===== config.mk =====
export PLATFORM = ihp-sg13g2
export DESIGN_NAME = p_wqe_rd_ctrl_flat
export DESIGN_NICKNAME = d
export VERILOG_FILES = /design/src/rtl/p_wqe_rd_ctrl_if.sv /design/src/rtl/p_wqe_rd_ctrl.sv /design/src/flat_wrapper.sv
export SDC_FILE = /design/constraint.sdc
export NUM_CORES = 1
export LEC_CHECK = 0
export BUFFER_PORTS_ARGS = -buffer_cell sg13g2_buf_2
export CAP_MARGIN = 20
export CORE_MARGIN = 22
export CORE_UTILIZATION = 55
export DETAILED_ROUTE_END_ITERATION = 10
export GPL_TIMING_DRIVEN = 0
export PLACE_DENSITY = 0.91
export SETUP_SLACK_MARGIN = 0.1
export SYNTH_ARGS = -nofsm -noshare
export SYNTH_HDL_FRONTEND = slang
export SYNTH_SLANG_ARGS = --single-unit

===== constraint.sdc =====
create_clock -name clk -period 1.48 [get_ports clk]
set_clock_uncertainty 0.15 [all_clocks]
set_input_delay 0.074 -clock clk [delete_from_list [all_inputs] [get_ports clk]]
set_output_delay 0.074 -clock clk [all_outputs]
set_load 0.02 [all_outputs]

===== src/rtl/p_wqe_rd_ctrl_if.sv =====
// WQE output stream: valid/ready handshake carrying one WQE word per beat.
// master = WQE source (the read controller), slave = downstream consumer.
interface p_wqe_rd_ctrl_if #(
    parameter int WIDTH_DATA = 8
);
    logic                  wqe_valid;
    logic                  wqe_ready;
    logic [WIDTH_DATA-1:0] wqe_data;

    modport master (output wqe_valid, output wqe_data, input wqe_ready);
    modport slave  (input wqe_valid, input wqe_data, output wqe_ready);
endinterface


===== src/rtl/p_wqe_rd_ctrl.sv =====
// p_wqe_rd_ctrl: read-side controller for the pending-WQE dual-port SRAM.
// Fetches committed entries through RAM port B, absorbs the RAM read latency
// in a small skid FIFO and streams WQEs out in order, one per cycle.
// Optional feature: define P_WQE_RD_CNT_EN to build the delivered-WQE counter;
// when undefined wqe_cnt is tied to 0.
module p_wqe_rd_ctrl #(
    parameter int    WIDTH_ADDR = 8,
    parameter int    WIDTH_DATA = 8,
    parameter string DOUT_REG   = "false"
) (
    input  logic                  clk,
    input  logic                  rst_n,
    input  logic [WIDTH_ADDR:0]   wr_ptr,
    output logic [WIDTH_ADDR:0]   rd_ptr,
    input  logic                  flush,
    output logic [WIDTH_ADDR-1:0] addrb,
    output logic                  renb,
    output logic                  wenb,
    output logic [WIDTH_DATA-1:0] dinb,
    input  logic [WIDTH_DATA-1:0] doutb,
    p_wqe_rd_ctrl_if.master       wqe,
    output logic [31:0]           wqe_cnt
);

    // RAM read latency follows the RAM's output-register setting.
    localparam int RD_LAT = (DOUT_REG == "true") ? 2 : 1;
    // One slot per in-flight read plus two so a full-rate stream never stalls.
    localparam int DEPTH  = RD_LAT + 2;
    localparam int IW     = $clog2(DEPTH);
    localparam int CW     = $clog2(DEPTH + 1);
    localparam int OW     = CW + 1;
    localparam int PW     = WIDTH_ADDR + 1;
    localparam logic [PW-1:0] PTR_ONE = PW'(1);

    logic [PW-1:0]         wr_ptr_q;
    logic [PW-1:0]         fetch_ptr;
    logic [PW-1:0]         rd_ptr_q;
    logic [RD_LAT-1:0]     sr;
    logic [WIDTH_DATA-1:0] skid [DEPTH];
    logic [IW-1:0]         head;
    logic [IW-1:0]         tail;
    logic [CW-1:0]         count;

    logic                  valid;
    logic                  avail;
    logic                  pop;
    logic                  issue;
    logic                  capture;
    logic [OW-1:0]         occ;

    // Advance a skid index, wrapping at DEPTH (not necessarily a power of two).
    function automatic logic [IW-1:0] nxt(input logic [IW-1:0] i);
        return (i == IW'(DEPTH - 1)) ? '0 : i + IW'(1);
    endfunction

    // Issue/pop decisions; a read may issue while the slot it needs frees this cycle.
    always_comb begin
        // NOTE: every always_comb output is assigned unconditionally up front, so no latch can be inferred.
        valid   = (count != '0);
        avail   = (fetch_ptr != wr_ptr_q);
        pop     = valid & wqe.wqe_ready & ~flush;
        capture = sr[RD_LAT-1];
        occ     = OW'($countones(sr)) + OW'(count);
        issue   = rst_n & avail & ~flush & (occ < OW'(DEPTH) + OW'(pop));
    end

    assign renb          = issue;
    assign addrb         = fetch_ptr[WIDTH_ADDR-1:0];
    assign wenb          = 1'b0;
    assign dinb          = '0;
    assign rd_ptr        = rd_ptr_q;
    assign wqe.wqe_valid = valid;
    assign wqe.wqe_data  = skid[head];

    // Pointer, in-flight and skid FIFO state; flush drops everything but the writer pointer.
    always_ff @(posedge clk) begin
        if (!rst_n) begin
            wr_ptr_q  <= '0;
            fetch_ptr <= '0;
            rd_ptr_q  <= '0;
            sr        <= '0;
            head      <= '0;
            tail      <= '0;
            count     <= '0;
            // NOTE: the skid storage is reset because its head drives wqe_data directly, which must read 0 out of reset.
            for (int i = 0; i < DEPTH; i++) skid[i] <= '0;
        end else begin
            // NOTE: non-blocking assignments keep every register sampling pre-edge values, independent of statement order.
            wr_ptr_q <= wr_ptr;
            if (flush) begin
                sr        <= '0;
                head      <= '0;
                tail      <= '0;
                count     <= '0;
                fetch_ptr <= wr_ptr_q;
                rd_ptr_q  <= wr_ptr_q;
            end else begin
                sr <= RD_LAT'({sr, issue});
                if (issue) fetch_ptr <= fetch_ptr + PTR_ONE;
                if (capture) begin
                    skid[tail] <= doutb;
                    tail       <= nxt(tail);
                end
                if (pop) begin
                    head     <= nxt(head);
                    rd_ptr_q <= rd_ptr_q + PTR_ONE;
                end
                count <= count + CW'(capture) - CW'(pop);
            end
        end
    end

`ifdef P_WQE_RD_CNT_EN
    logic [31:0] cnt_q;

    // Delivered-WQE counter; only reset clears it, it wraps naturally at 2^32.
    always_ff @(posedge clk) begin
        if (!rst_n)   cnt_q <= '0;
        else if (pop) cnt_q <= cnt_q + 32'd1;
    end

    assign wqe_cnt = cnt_q;
`else
    assign wqe_cnt = 32'd0;
`endif

endmodule


===== src/flat_wrapper.sv =====
// flat-port wrapper written by rule: the top's interface ports become plain ports
module p_wqe_rd_ctrl_flat 
#(
    parameter int    WIDTH_ADDR = 8,
    parameter int    WIDTH_DATA = 8,
    parameter string DOUT_REG   = "     "
)
  (clk, rst_n, wr_ptr, rd_ptr, flush, addrb, renb, wenb, dinb, doutb, wqe_cnt, wqe_wqe_valid, wqe_wqe_data, wqe_wqe_ready);
  p_wqe_rd_ctrl_if #(.WIDTH_DATA(WIDTH_DATA)) wqe_i ();
  input  logic clk;
  input  logic rst_n;
  input  logic [WIDTH_ADDR:0] wr_ptr;
  output logic [WIDTH_ADDR:0] rd_ptr;
  input  logic flush;
  output logic [WIDTH_ADDR-1:0] addrb;
  output logic renb;
  output logic wenb;
  output logic [WIDTH_DATA-1:0] dinb;
  input  logic [WIDTH_DATA-1:0] doutb;
  output logic [31:0] wqe_cnt;
  output wire logic [$bits(wqe_i.wqe_valid)-1:0] wqe_wqe_valid;
  output wire logic [$bits(wqe_i.wqe_data)-1:0] wqe_wqe_data;
  input wire logic [$bits(wqe_i.wqe_ready)-1:0] wqe_wqe_ready;
  assign wqe_wqe_valid = wqe_i.wqe_valid;
  assign wqe_wqe_data = wqe_i.wqe_data;
  assign wqe_i.wqe_ready = wqe_wqe_ready;
  p_wqe_rd_ctrl #(.WIDTH_ADDR(WIDTH_ADDR), .WIDTH_DATA(WIDTH_DATA), .DOUT_REG(DOUT_REG)) u_core (.clk(clk), .rst_n(rst_n), .wr_ptr(wr_ptr), .rd_ptr(rd_ptr), .flush(flush), .addrb(addrb), .renb(renb), .wenb(wenb), .dinb(dinb), .doutb(doutb), .wqe(wqe_i), .wqe_cnt(wqe_cnt));
endmodule

==> impl_metrics.toml, run 1 <==
[clock_tree]
clock-sinks = 68
cts_buffers = 17
root_buffer = "buf_4"
clock_latency_ns = 0.34
cts_tree = "built"
htreeDepth = 4
clk_pin_slew_ns = 0.03
clk_path_buf_depth = 2

[die]
coreArea_um2 = 11500
fp.dieH_um = 153
start_util = 0.569
ios = 89
num_tap_cells = 0
die_area_um2 = 23400
rows = 28
die_w_um = 153

[yosys]
yosysWarningCount = 1
ys_ff_latch = 68
syn_area_per_cell_um2 = 17.3
seq_area_frac_synth = 0.510
syn_inst = 377
synthDistinctLibCells = 30
synthesis.area_um2 = 6530

[grt]
grt_usage = 0.0863
grt_pass1_vias = 3253
grt_pass1_wl_um = 22400
grt-ovfl-total = 0
grt_max_degree = 17
metal3_usage = 0.112
use_metal2 = 0.248
grt_util_metal4 = 0.00274
antenna_found_initial = 0
busiest_layer = "Metal2"

[layout]
num-fill-cells = 425
area_growth_syn_to_layout_pct = 41.0
antenna_cells = 0
fin_cells = 632
fin_nets = 643
final_util = 0.802
final_area_um2 = 9210
drive_above_1_share = 0.185

[drt]
dr_total_vias = 3313
routed_wl_um = 15400
drt-pass1-iter-count = 4
final_antenna_net_count = 0
post_drt_wl_per_cell_um = 24.4
viasPerCell = 5.24
drc_errors = 0
dr.first_iter.drc_count = 213

[run_status]
violations = "max-fanout violations, negative setup slack"
status = "complete, but fails checks"

[flow_run]
drv_cap = 0

[place]
dp_hpwl_um = 10400
gp_congestion = 0.524
dpl.cell_count = 544
dp_slack_ns = -0.285
io_buffers = 45
placed_cell_area_um2 = 7830

[sta]
finalSetupViolCount = 9
relSlewSlack = 0.885
drv_slew = 0
fin_crit_sh = 1.07
max_freq_mhz = 630
hold_viol_final = 0
whs_ns = 0.0760
layout_min_cycle_time_ns = 1.59
tightest_slew_ns = 0.288
fin_ws_ns = -0.107
drv_fanout = 1
rsz0062_at_grt = "yes"
setup_tns_ns = -0.585

[setup_path]
critPathMaxFanout = 8
path_delay_family = "simple AND/OR/NAND/NOR gates"
crit_chain = "xor2_1 > nor3_2 > nand4_1 > buf_1 > buf_1 > buf_1 > buf_2 > buf_8 > buf_16 > and4_1 > nor4_2"
start_kind = "flop"
critical_path_required_ns = 1.52
slowest_stage = "dfrbpq_2"
critPathCaptureType = "flop"
slowest_delay_ns = 0.22
worst-path-stages = 11
reg2reg_depth = 11
cp_common_cell = "buf_1"
timing.critical_path.buf_inv = 6
timing_worst_setup_path_type = "flop to flop"
critPathArrivalTime_ns = 1.63

[power_and_ir_drop]
total_power_mw = 4.39
p_per_area_nw_per_um2 = 476
leakagePower_nw = 215
ir_worst_vdd_uv = 6900

[min_path]
hold_class = "primary input to flop"
whs_path_depth = 6
path summary, 6_finish.rpt:
| path | startpoint | end | slack, ns |
|---|---|---|---|
| hold reg to reg | u_core.skid[2][5]$_SDFFCE_PN0P_ | u_core.skid[2][5]$_SDFFCE_PN0P_ | 0.15 |
| setup / recovery | u_core.fetch_ptr[0]$_SDFFE_PN0P_ | u_core.fetch_ptr[1]$_SDFFE_PN0P_ | -0.11 |
| setup reg to reg | u_core.fetch_ptr[0]$_SDFFE_PN0P_ | u_core.fetch_ptr[1]$_SDFFE_PN0P_ | -0.11 |
| hold / removal | wqe_wqe_ready | u_core.fetch_ptr[5]$_SDFFE_PN0P_ | 0.08 |
cell type report:
class,instances,area [um2],share of cell area
tie,109,791,0.0859
buffer,67,570,0.0618
inverter,7,43.5,0.00473
sequential,68,3350,0.363
multi-input combinational,233,2670,0.290
clock inverter,12,65.3,0.00709
timing repair buffer,119,1340,0.145
clock buffer,17,392,0.0425
cells in the final DEF, fill, tap and decap left out, types with 10 or more instances in the layout:
master         count
a21oi_1           22
and2_1            14
and4_1            12
buf_1             94
buf_2             53
buf_8             24
dfrbpq_1          59
dlygate4sd3_1     23
inv_1             18
nand2_1           50
nor2_1            11
nor4_2            11
o21ai_1           36
or2_1             10
tiehi             68
tielo             41
per-layer routing:
metal   vias up  routed length, um
Metal1     1692                  -
Metal2     1457               8570
Metal3      164               5600
Metal4        0               1270
Metal5        -                  0
cell families after synthesis:
family,after synthesis,synth area share
AND/OR/NAND/NOR,137,0.201
buffers and inverters,74,0.0908
flip-flops,68,0.510
AO/OA/AOI/OAI,62,0.0872
XOR/XNOR,18,0.0400
multiplexers,16,0.0689
other,2,0.00222
power breakdown:
group,internal [mW],switching [mW]
clock network,0.839,0.540
registers,2.55,0.0353
logic,0.187,0.234
Yosys cell counts:
cell type / instances / area [um2]
nor2_2: 2 / 21.8
nor4_1: 3 / 32.7
nand2b_1: 1 / 9.07
nand4_1: 3 / 32.7
buf_2: 1 / 9.07
xnor2_1: 9 / 131
dfrbpq_1: 68 / 3330
nor2_1: 11 / 79.8
xor2_1: 9 / 131
mux2_1: 8 / 145
nand2_1: 51 / 370
tiehi: 1 / 7.26
and4_1: 12 / 174
tielo: 1 / 7.26
inv_4: 1 / 10.9
mux4_1: 8 / 305
buf_8: 2 / 47.2
buf_1: 60 / 435
o21ai_1: 36 / 327
nor4_2: 8 / 174
and2_1: 14 / 127
nand2_2: 1 / 10.9
or2_1: 10 / 90.7
nor2b_1: 7 / 63.5
a21oi_1: 24 / 218
nand3_1: 5 / 45.4
nor3_1: 9 / 81.6
a21o_1: 2 / 25.4
inv_1: 6 / 32.7
buf_4: 4 / 58.1
worst reg2reg max path, stage by stage (launching register included):
cell and delay (ns):
dfrbpq_2 0.22, xor2_1 0.13, nor3_2 0.12, nand4_1 0.15, buf_1 0.10, buf_1 0.06, buf_1 0.06, buf_2 0.08
buf_8 0.08, buf_16 0.08, and4_1 0.08, nor4_2 0.13
sequential cells by signal (all words and copies together) (netlist names), named ones only:
name and flops:
u_core.head 2, u_core.tail 2, u_core.count 2, u_core.fetch_ptr 9, u_core.wr_ptr_q 9, u_core.rd_ptr 9, u_core.capture 1, u_core.skid 32
timing repair:
item / CTS / global route
pin swaps: 17 / 16
resized for setup: 29 / 22
hold endpoints to repair: 61 / 16
cloned: 0 / 0
setup buffers: 18 / 18
hold buffers: 23 / 1
setup endpoints to repair: 39 / 54
Note: power is estimated with default switching activity, not from simulation.
==> run 2: changes to the inputs <==
--- a/constraint.sdc
+++ b/constraint.sdc
@@ -4,2 +4,2 @@
 set_output_delay 0.074 -clock clk [all_outputs]
-set_load 0.02 [all_outputs]
+set_load 0.01 [all_outputs]
==> run 2 against run 1 <==
Effect of this change:
- the flow still finishes with violations (max-fanout violations, negative setup slack)
- worst hold slack better by 0.034 ns
- global-route usage up 0.085 points
- clock power about the same
- die area unchanged
- register-to-register slack worse by 0.05 ns
- worst setup slack worse by 0.047 ns
- utilization about the same
- power down 0.77%
- count of clock-buffer cells in the layout unchanged
- first-iteration DRC count up 27%
- fmax down 2.9%
- critical endpoint unchanged
==> impl_metrics.toml, run 2 (synthesized netlist as in run 1, its figures left out) <==
[setup_path]
critPathCaptureType = "flop"
timing_worst_setup_path_type = "flop to flop"
critPathArrivalTime_ns = 1.70
critical_path_required_ns = 1.54
cp_common_cell = "buf_1"
start_kind = "flop"
crit_chain = "xor2_1 > nor3_1 > nand4_1 > buf_1 > buf_1 > buf_2 > buf_8 > buf_16 > buf_16 > buf_1 > a21oi_1 > nor4_2"
slowest_stage = "dfrbpq_2"
critPathMaxFanout = 8
timing.critical_path.buf_inv = 7
slowest_delay_ns = 0.21
r2r_slack_ns = -0.15
path_delay_family = "buffers and inverters"

[clock_tree]
cts_tree = "built"
clk_pin_slew_ns = 0.03
clk_path_buf_depth = 2
clock_latency_ns = 0.34
root_buffer = "buf_4"
cts_buffers = 17
clock-sinks = 68
htreeDepth = 4

[die]
coreArea_um2 = 11500
die_w_um = 153
start_util = 0.569
num_tap_cells = 0
rows = 28
ios = 89
fp.dieH_um = 153
die_area_um2 = 23400

[grt]
grt_util_metal4 = 0.00528
grt-ovfl-total = 0
grt_pass1_vias = 3311
antenna_found_initial = 0
use_metal2 = 0.244
grt_max_degree = 17
grt_usage = 0.0871
busiest_layer = "Metal2"
grt_pass1_wl_um = 22700
metal3_usage = 0.116

[drt]
routed_wl_um = 15600
post_drt_wl_per_cell_um = 24.8
viasPerCell = 5.31
dr_total_vias = 3348
drc_errors = 0
wl_metal4_um = 1240
drt-pass1-iter-count = 5
wl_metal2_um = 8690
final_antenna_net_count = 0
dr.first_iter.drc_count = 271
routed-wl-metal3_um = 5700

[layout]
layout_commonest_cell = "buf_1"
num-fill-cells = 413
top_register = "u_core.skid"
most-common-layout-cells = "buf_1 (92), tiehi (68), dfrbpq_1 (58)"
area_growth_syn_to_layout_pct = 41.0
antenna_cells = 0
fin_nets = 642
drive_above_1_share = 0.184
largest_reg_flops = 32
fin_cells = 631

[sta]
drv_fanout = 1
fin_crit_sh = 1.10
rsz0062_at_grt = "yes"
max_freq_mhz = 612
layout_min_cycle_time_ns = 1.63
finalSetupViolCount = 10
hold_viol_final = 0
tightest_slew_ns = 0.282
relSlewSlack = 0.888
drv_slew = 0
fin_ws_ns = -0.153

[place]
gp_congestion = 0.524
dp_hpwl_um = 10400
io_buffers = 45
dpl.cell_count = 544

[power_and_ir_drop]
p_per_area_nw_per_um2 = 473
total_power_mw = 4.35
ir_worst_vdd_uv = 6930
leakagePower_nw = 218

[flow_run]
drv_cap = 0

[min_path]
hold_class = "primary input to flop"

[run_status]
violations = "max-fanout violations, negative setup slack"
status = "complete, but fails checks"
## run 2: worst register-to-register path, stage delays in order, from the launching register on
cell and delay [ns]:
dfrbpq_2 0.21, xor2_1 0.12, nor3_1 0.13, nand4_1 0.16, buf_1 0.10, buf_1 0.07, buf_2 0.09, buf_8 0.08
buf_16 0.07, buf_16 0.07, buf_1 0.08, a21oi_1 0.10, nor4_2 0.06
## run 2: final cells by class
cell class | count | area, um2 | area share
Sequential cell | 68 | 3350 | 0.364
Clock inverter | 12 | 65.3 | 0.00709
Multi-Input combinational cell | 233 | 2650 | 0.288
Tie cell | 109 | 791 | 0.0859
Buffer | 67 | 591 | 0.0642
Timing Repair Buffer | 118 | 1330 | 0.144
Clock buffer | 17 | 392 | 0.0425
Inverter | 7 | 43.5 | 0.00473
## run 2: stage by stage
| stage | TNS, ns | hold WS [ns] | utilization | instance area, um2 | setup WS (ns) |
|---|---|---|---|---|---|
| 5_1_grt | -1.48 | 0.0849 | 0.802 | 9210 | -0.214 |
| 2_1_floorplan | 0 | 0.0153 | - | 7310 | 0.259 |
| 4_1_cts | -0.159 | 0.102 | 0.779 | 8950 | -0.0671 |
| 3_5_place_dp | -2.77 | 0.0795 | 0.682 | 7830 | -0.285 |
| 6_report | -0.844 | 0.110 | 0.802 | 9210 | -0.153 |
| 3_3_place_gp | 0 | 0.0788 | 0.672 | 7720 | 0.0854 |
## run 2: path summary, 6_finish.rpt
kind,start,end,cells after the start
max,u_core.fetch_ptr[2]$_SDFFE_PN0P_,u_core.fetch_ptr[1]$_SDFFE_PN0P_,12
min reg2reg,u_core.skid[0][3]$_SDFFCE_PN0P_,u_core.skid[0][3]$_SDFFCE_PN0P_,2
min,wr_ptr[4],u_core.wr_ptr_q[4]$_SDFF_PN0_,3
max reg2reg,u_core.fetch_ptr[2]$_SDFFE_PN0P_,u_core.fetch_ptr[1]$_SDFFE_PN0P_,12
## run 2: routing by layer
layer | vias up | part of all wire
Metal1 | 1690 | -
Metal3 | 172 | 0.36
Metal5 | - | 0
Metal4 | 0 | 0.079
Metal2 | 1486 | 0.56
## run 2: what timing repair did
item,4_1_cts,5_1_grt
setup endpoints to repair,39,48
pin swaps,20,12
gates cloned,0,0
resized for setup,31,17
hold endpoints to repair,61,0
setup buffers,17,17
hold buffers,24,0
## run 2: where the power goes
part	switching [mW]	internal, mW
clock	0.542	0.839
combinational	0.199	0.186
sequential	0.0351	2.55
total	0.776	3.58
==> run 3: changes to the inputs <==
RECOVER_POWER = 25   (was unset)
==> run 3 against run 2 <==
Effect of this change:
- the run still ends with max-fanout violations, negative setup slack unresolved
- cell area fell by 0.20%
- register-to-register slack barely moved
- clock power barely moved
==> impl_metrics.toml, run 3 (synthesized netlist as in run 1, its figures left out) <==
[drt]
dr.first_iter.drc_count = 273
drc_errors = 0
routed_wl_um = 15700
final_antenna_net_count = 0
viasPerCell = 5.35
drt-pass1-iter-count = 4
dr_total_vias = 3375
post_drt_wl_per_cell_um = 24.8

[layout]
area_growth_syn_to_layout_pct = 40.7
num-fill-cells = 420
layout_commonest_cell = "buf_1"
most-common-layout-cells = "buf_1 (102), tiehi (68), dfrbpq_1 (58)"
drive_above_1_share = 0.168
fin_cells = 631
largest_reg_flops = 32
fin_nets = 642
antenna_cells = 0
top_register = "u_core.skid"

[place]
gp_congestion = 0.524
dpl.cell_count = 544
io_buffers = 45
dp_hpwl_um = 10400
dp_slack_ns = -0.285

[setup_path]
start_kind = "flop"
critPathArrivalTime_ns = 1.69
r2r_slack_ns = -0.15
critPathCaptureType = "flop"
critical_path_required_ns = 1.54
reg2reg_depth = 12
worstReg2RegEnd = "u_core.fetch_ptr[1]$_SDFFE_PN0P_"
r2r-start = "u_core.fetch_ptr[2]$_SDFFE_PN0P_"
timing_worst_setup_path_type = "flop to flop"
critPathMaxFanout = 8

[die]
fp.dieH_um = 153
rows = 28
die_w_um = 153
ios = 89
coreArea_um2 = 11500
start_util = 0.569
num_tap_cells = 0
die_area_um2 = 23400

[min_path]
whs_path_depth = 3
hold_class = "primary input to flop"
hp-start = "wr_ptr[4]"
hold_end = "u_core.wr_ptr_q[4]$_SDFF_PN0_"

[sta]
drv_slew = 0
hold_viol_final = 0
fin_ws_ns = -0.152
setup_tns_ns = -0.838
finalSetupViolCount = 10
relSlewSlack = 0.888
max_freq_mhz = 613
drv_fanout = 1
fin_crit_sh = 1.10
layout_min_cycle_time_ns = 1.63
tightest_slew_ns = 0.281
rsz0062_at_grt = "yes"

[clock_tree]
clock_latency_ns = 0.34
clock-sinks = 68
clk_path_buf_depth = 2
htreeDepth = 4
cts_tree = "built"
root_buffer = "buf_4"
cts_buffers = 17
clk_pin_slew_ns = 0.03

[power_and_ir_drop]
ir_worst_vdd_uv = 6930
power_frac_comb = 0.088
clockPowerShare = 0.317
seqPwrFrac = 0.595
switchingPower_mw = 0.773
swShare = 0.178
p_per_area_nw_per_um2 = 473
leakagePower_nw = 217
p_int_mw = 3.58

[run_status]
violations = "max-fanout violations, negative setup slack"
status = "complete, but fails checks"

[flow_run]
drv_cap = 0

[grt]
grt_pass1_vias = 3311
grt_pass1_wl_um = 22700
grt-ovfl-total = 0
grt_max_degree = 17
antenna_found_initial = 0
grt_usage = 0.0871
[run 3: cell types whose count changed in the layout (fill, tap and decap cells not counted)]
| cell | before | now |
|---|---|---|
| buf_1 | 92 | 102 |
| buf_2 | 55 | 45 |
[run 3: how the worst max path moves through the flow]
stage	startpoint	depth (start not counted)	to
global route	u_core.fetch_ptr[2]$_SDFFE_PN0P_	11	u_core.fetch_ptr[3]$_SDFFE_PN0P_
floorplan	u_core.count[1]$_SDFF_PP0_	6	u_core.rd_ptr[8]$_SDFFE_PN0P_
finish	u_core.fetch_ptr[2]$_SDFFE_PN0P_	12	u_core.fetch_ptr[1]$_SDFFE_PN0P_
detailed placement	rst_n	8	u_core.skid[2][6]$_SDFFCE_PN0P_
global placement	u_core.count[1]$_SDFF_PP0_	6	u_core.rd_ptr[8]$_SDFFE_PN0P_
CTS	u_core.fetch_ptr[8]$_SDFFE_PN0P_	7	renb
[run 3: metrics by stage]
| step | hold slack, ns | cell area, um2 | util | power, mW |
|---|---|---|---|---|
| after global placement | 0.0788 | 7720 | 0.672 | 2.88 |
| after floorplan | 0.0153 | 7310 | - | 2.79 |
| after CTS | 0.102 | 8950 | 0.779 | 4.32 |
| final | 0.111 | 9200 | 0.801 | 4.35 |
| after detailed placement | 0.0795 | 7830 | 0.682 | 2.89 |
| after global routing | 0.0849 | 9200 | 0.801 | 4.49 |
[run 3: what timing repair did]
| action | 4_1_cts | 5_1_grt |
|---|---|---|
| setup buffers | 17 | 17 |
| gates resized for setup | 31 | 17 |
| setup endpoints to repair | 39 | 48 |
| hold endpoints to repair | 61 | 0 |
| pin swaps | 20 | 12 |
| hold buffers | 24 | 0 |
[run 3: worst max-delay path, stage by stage, from the launching register on]
cell and delay [ns]:
dfrbpq_2 0.21, xor2_1 0.12, nor3_1 0.13, nand4_1 0.16, buf_1 0.10, buf_1 0.07
buf_2 0.09, buf_8 0.08, buf_16 0.07, buf_16 0.07, buf_1 0.08, a21oi_1 0.10
nor4_2 0.06
[run 3: layout make-up]
cell class / instances / area, um2 / share of cell area
inverters: 7 / 43.5 / 0.00474
clock buffers: 17 / 392 / 0.0426
tie cells: 109 / 791 / 0.0860
multi-input cells: 233 / 2650 / 0.289
repair buffers: 118 / 1310 / 0.142
plain buffers: 67 / 591 / 0.0643
clock inverters: 12 / 65.3 / 0.00710
flip-flops and latches: 68 / 3350 / 0.364
[run 3: power groups by stage]
stage	clock network [mW]	logic, mW	registers [mW]
6_report	1.38	0.383	2.59
2_1_floorplan	0	0.193	2.60
4_1_cts	1.39	0.344	2.59
3_3_place_gp	0	0.271	2.61
3_5_place_dp	0	0.285	2.61
5_1_grt	1.48	0.417	2.59
[run 3: routing by layer]
metal | GRT usage | routed length, um
Metal2 | 0.244 | 8750
Metal3 | 0.116 | 5700
Metal4 | 0.00528 | 1210
Metal5 | 0 | 0
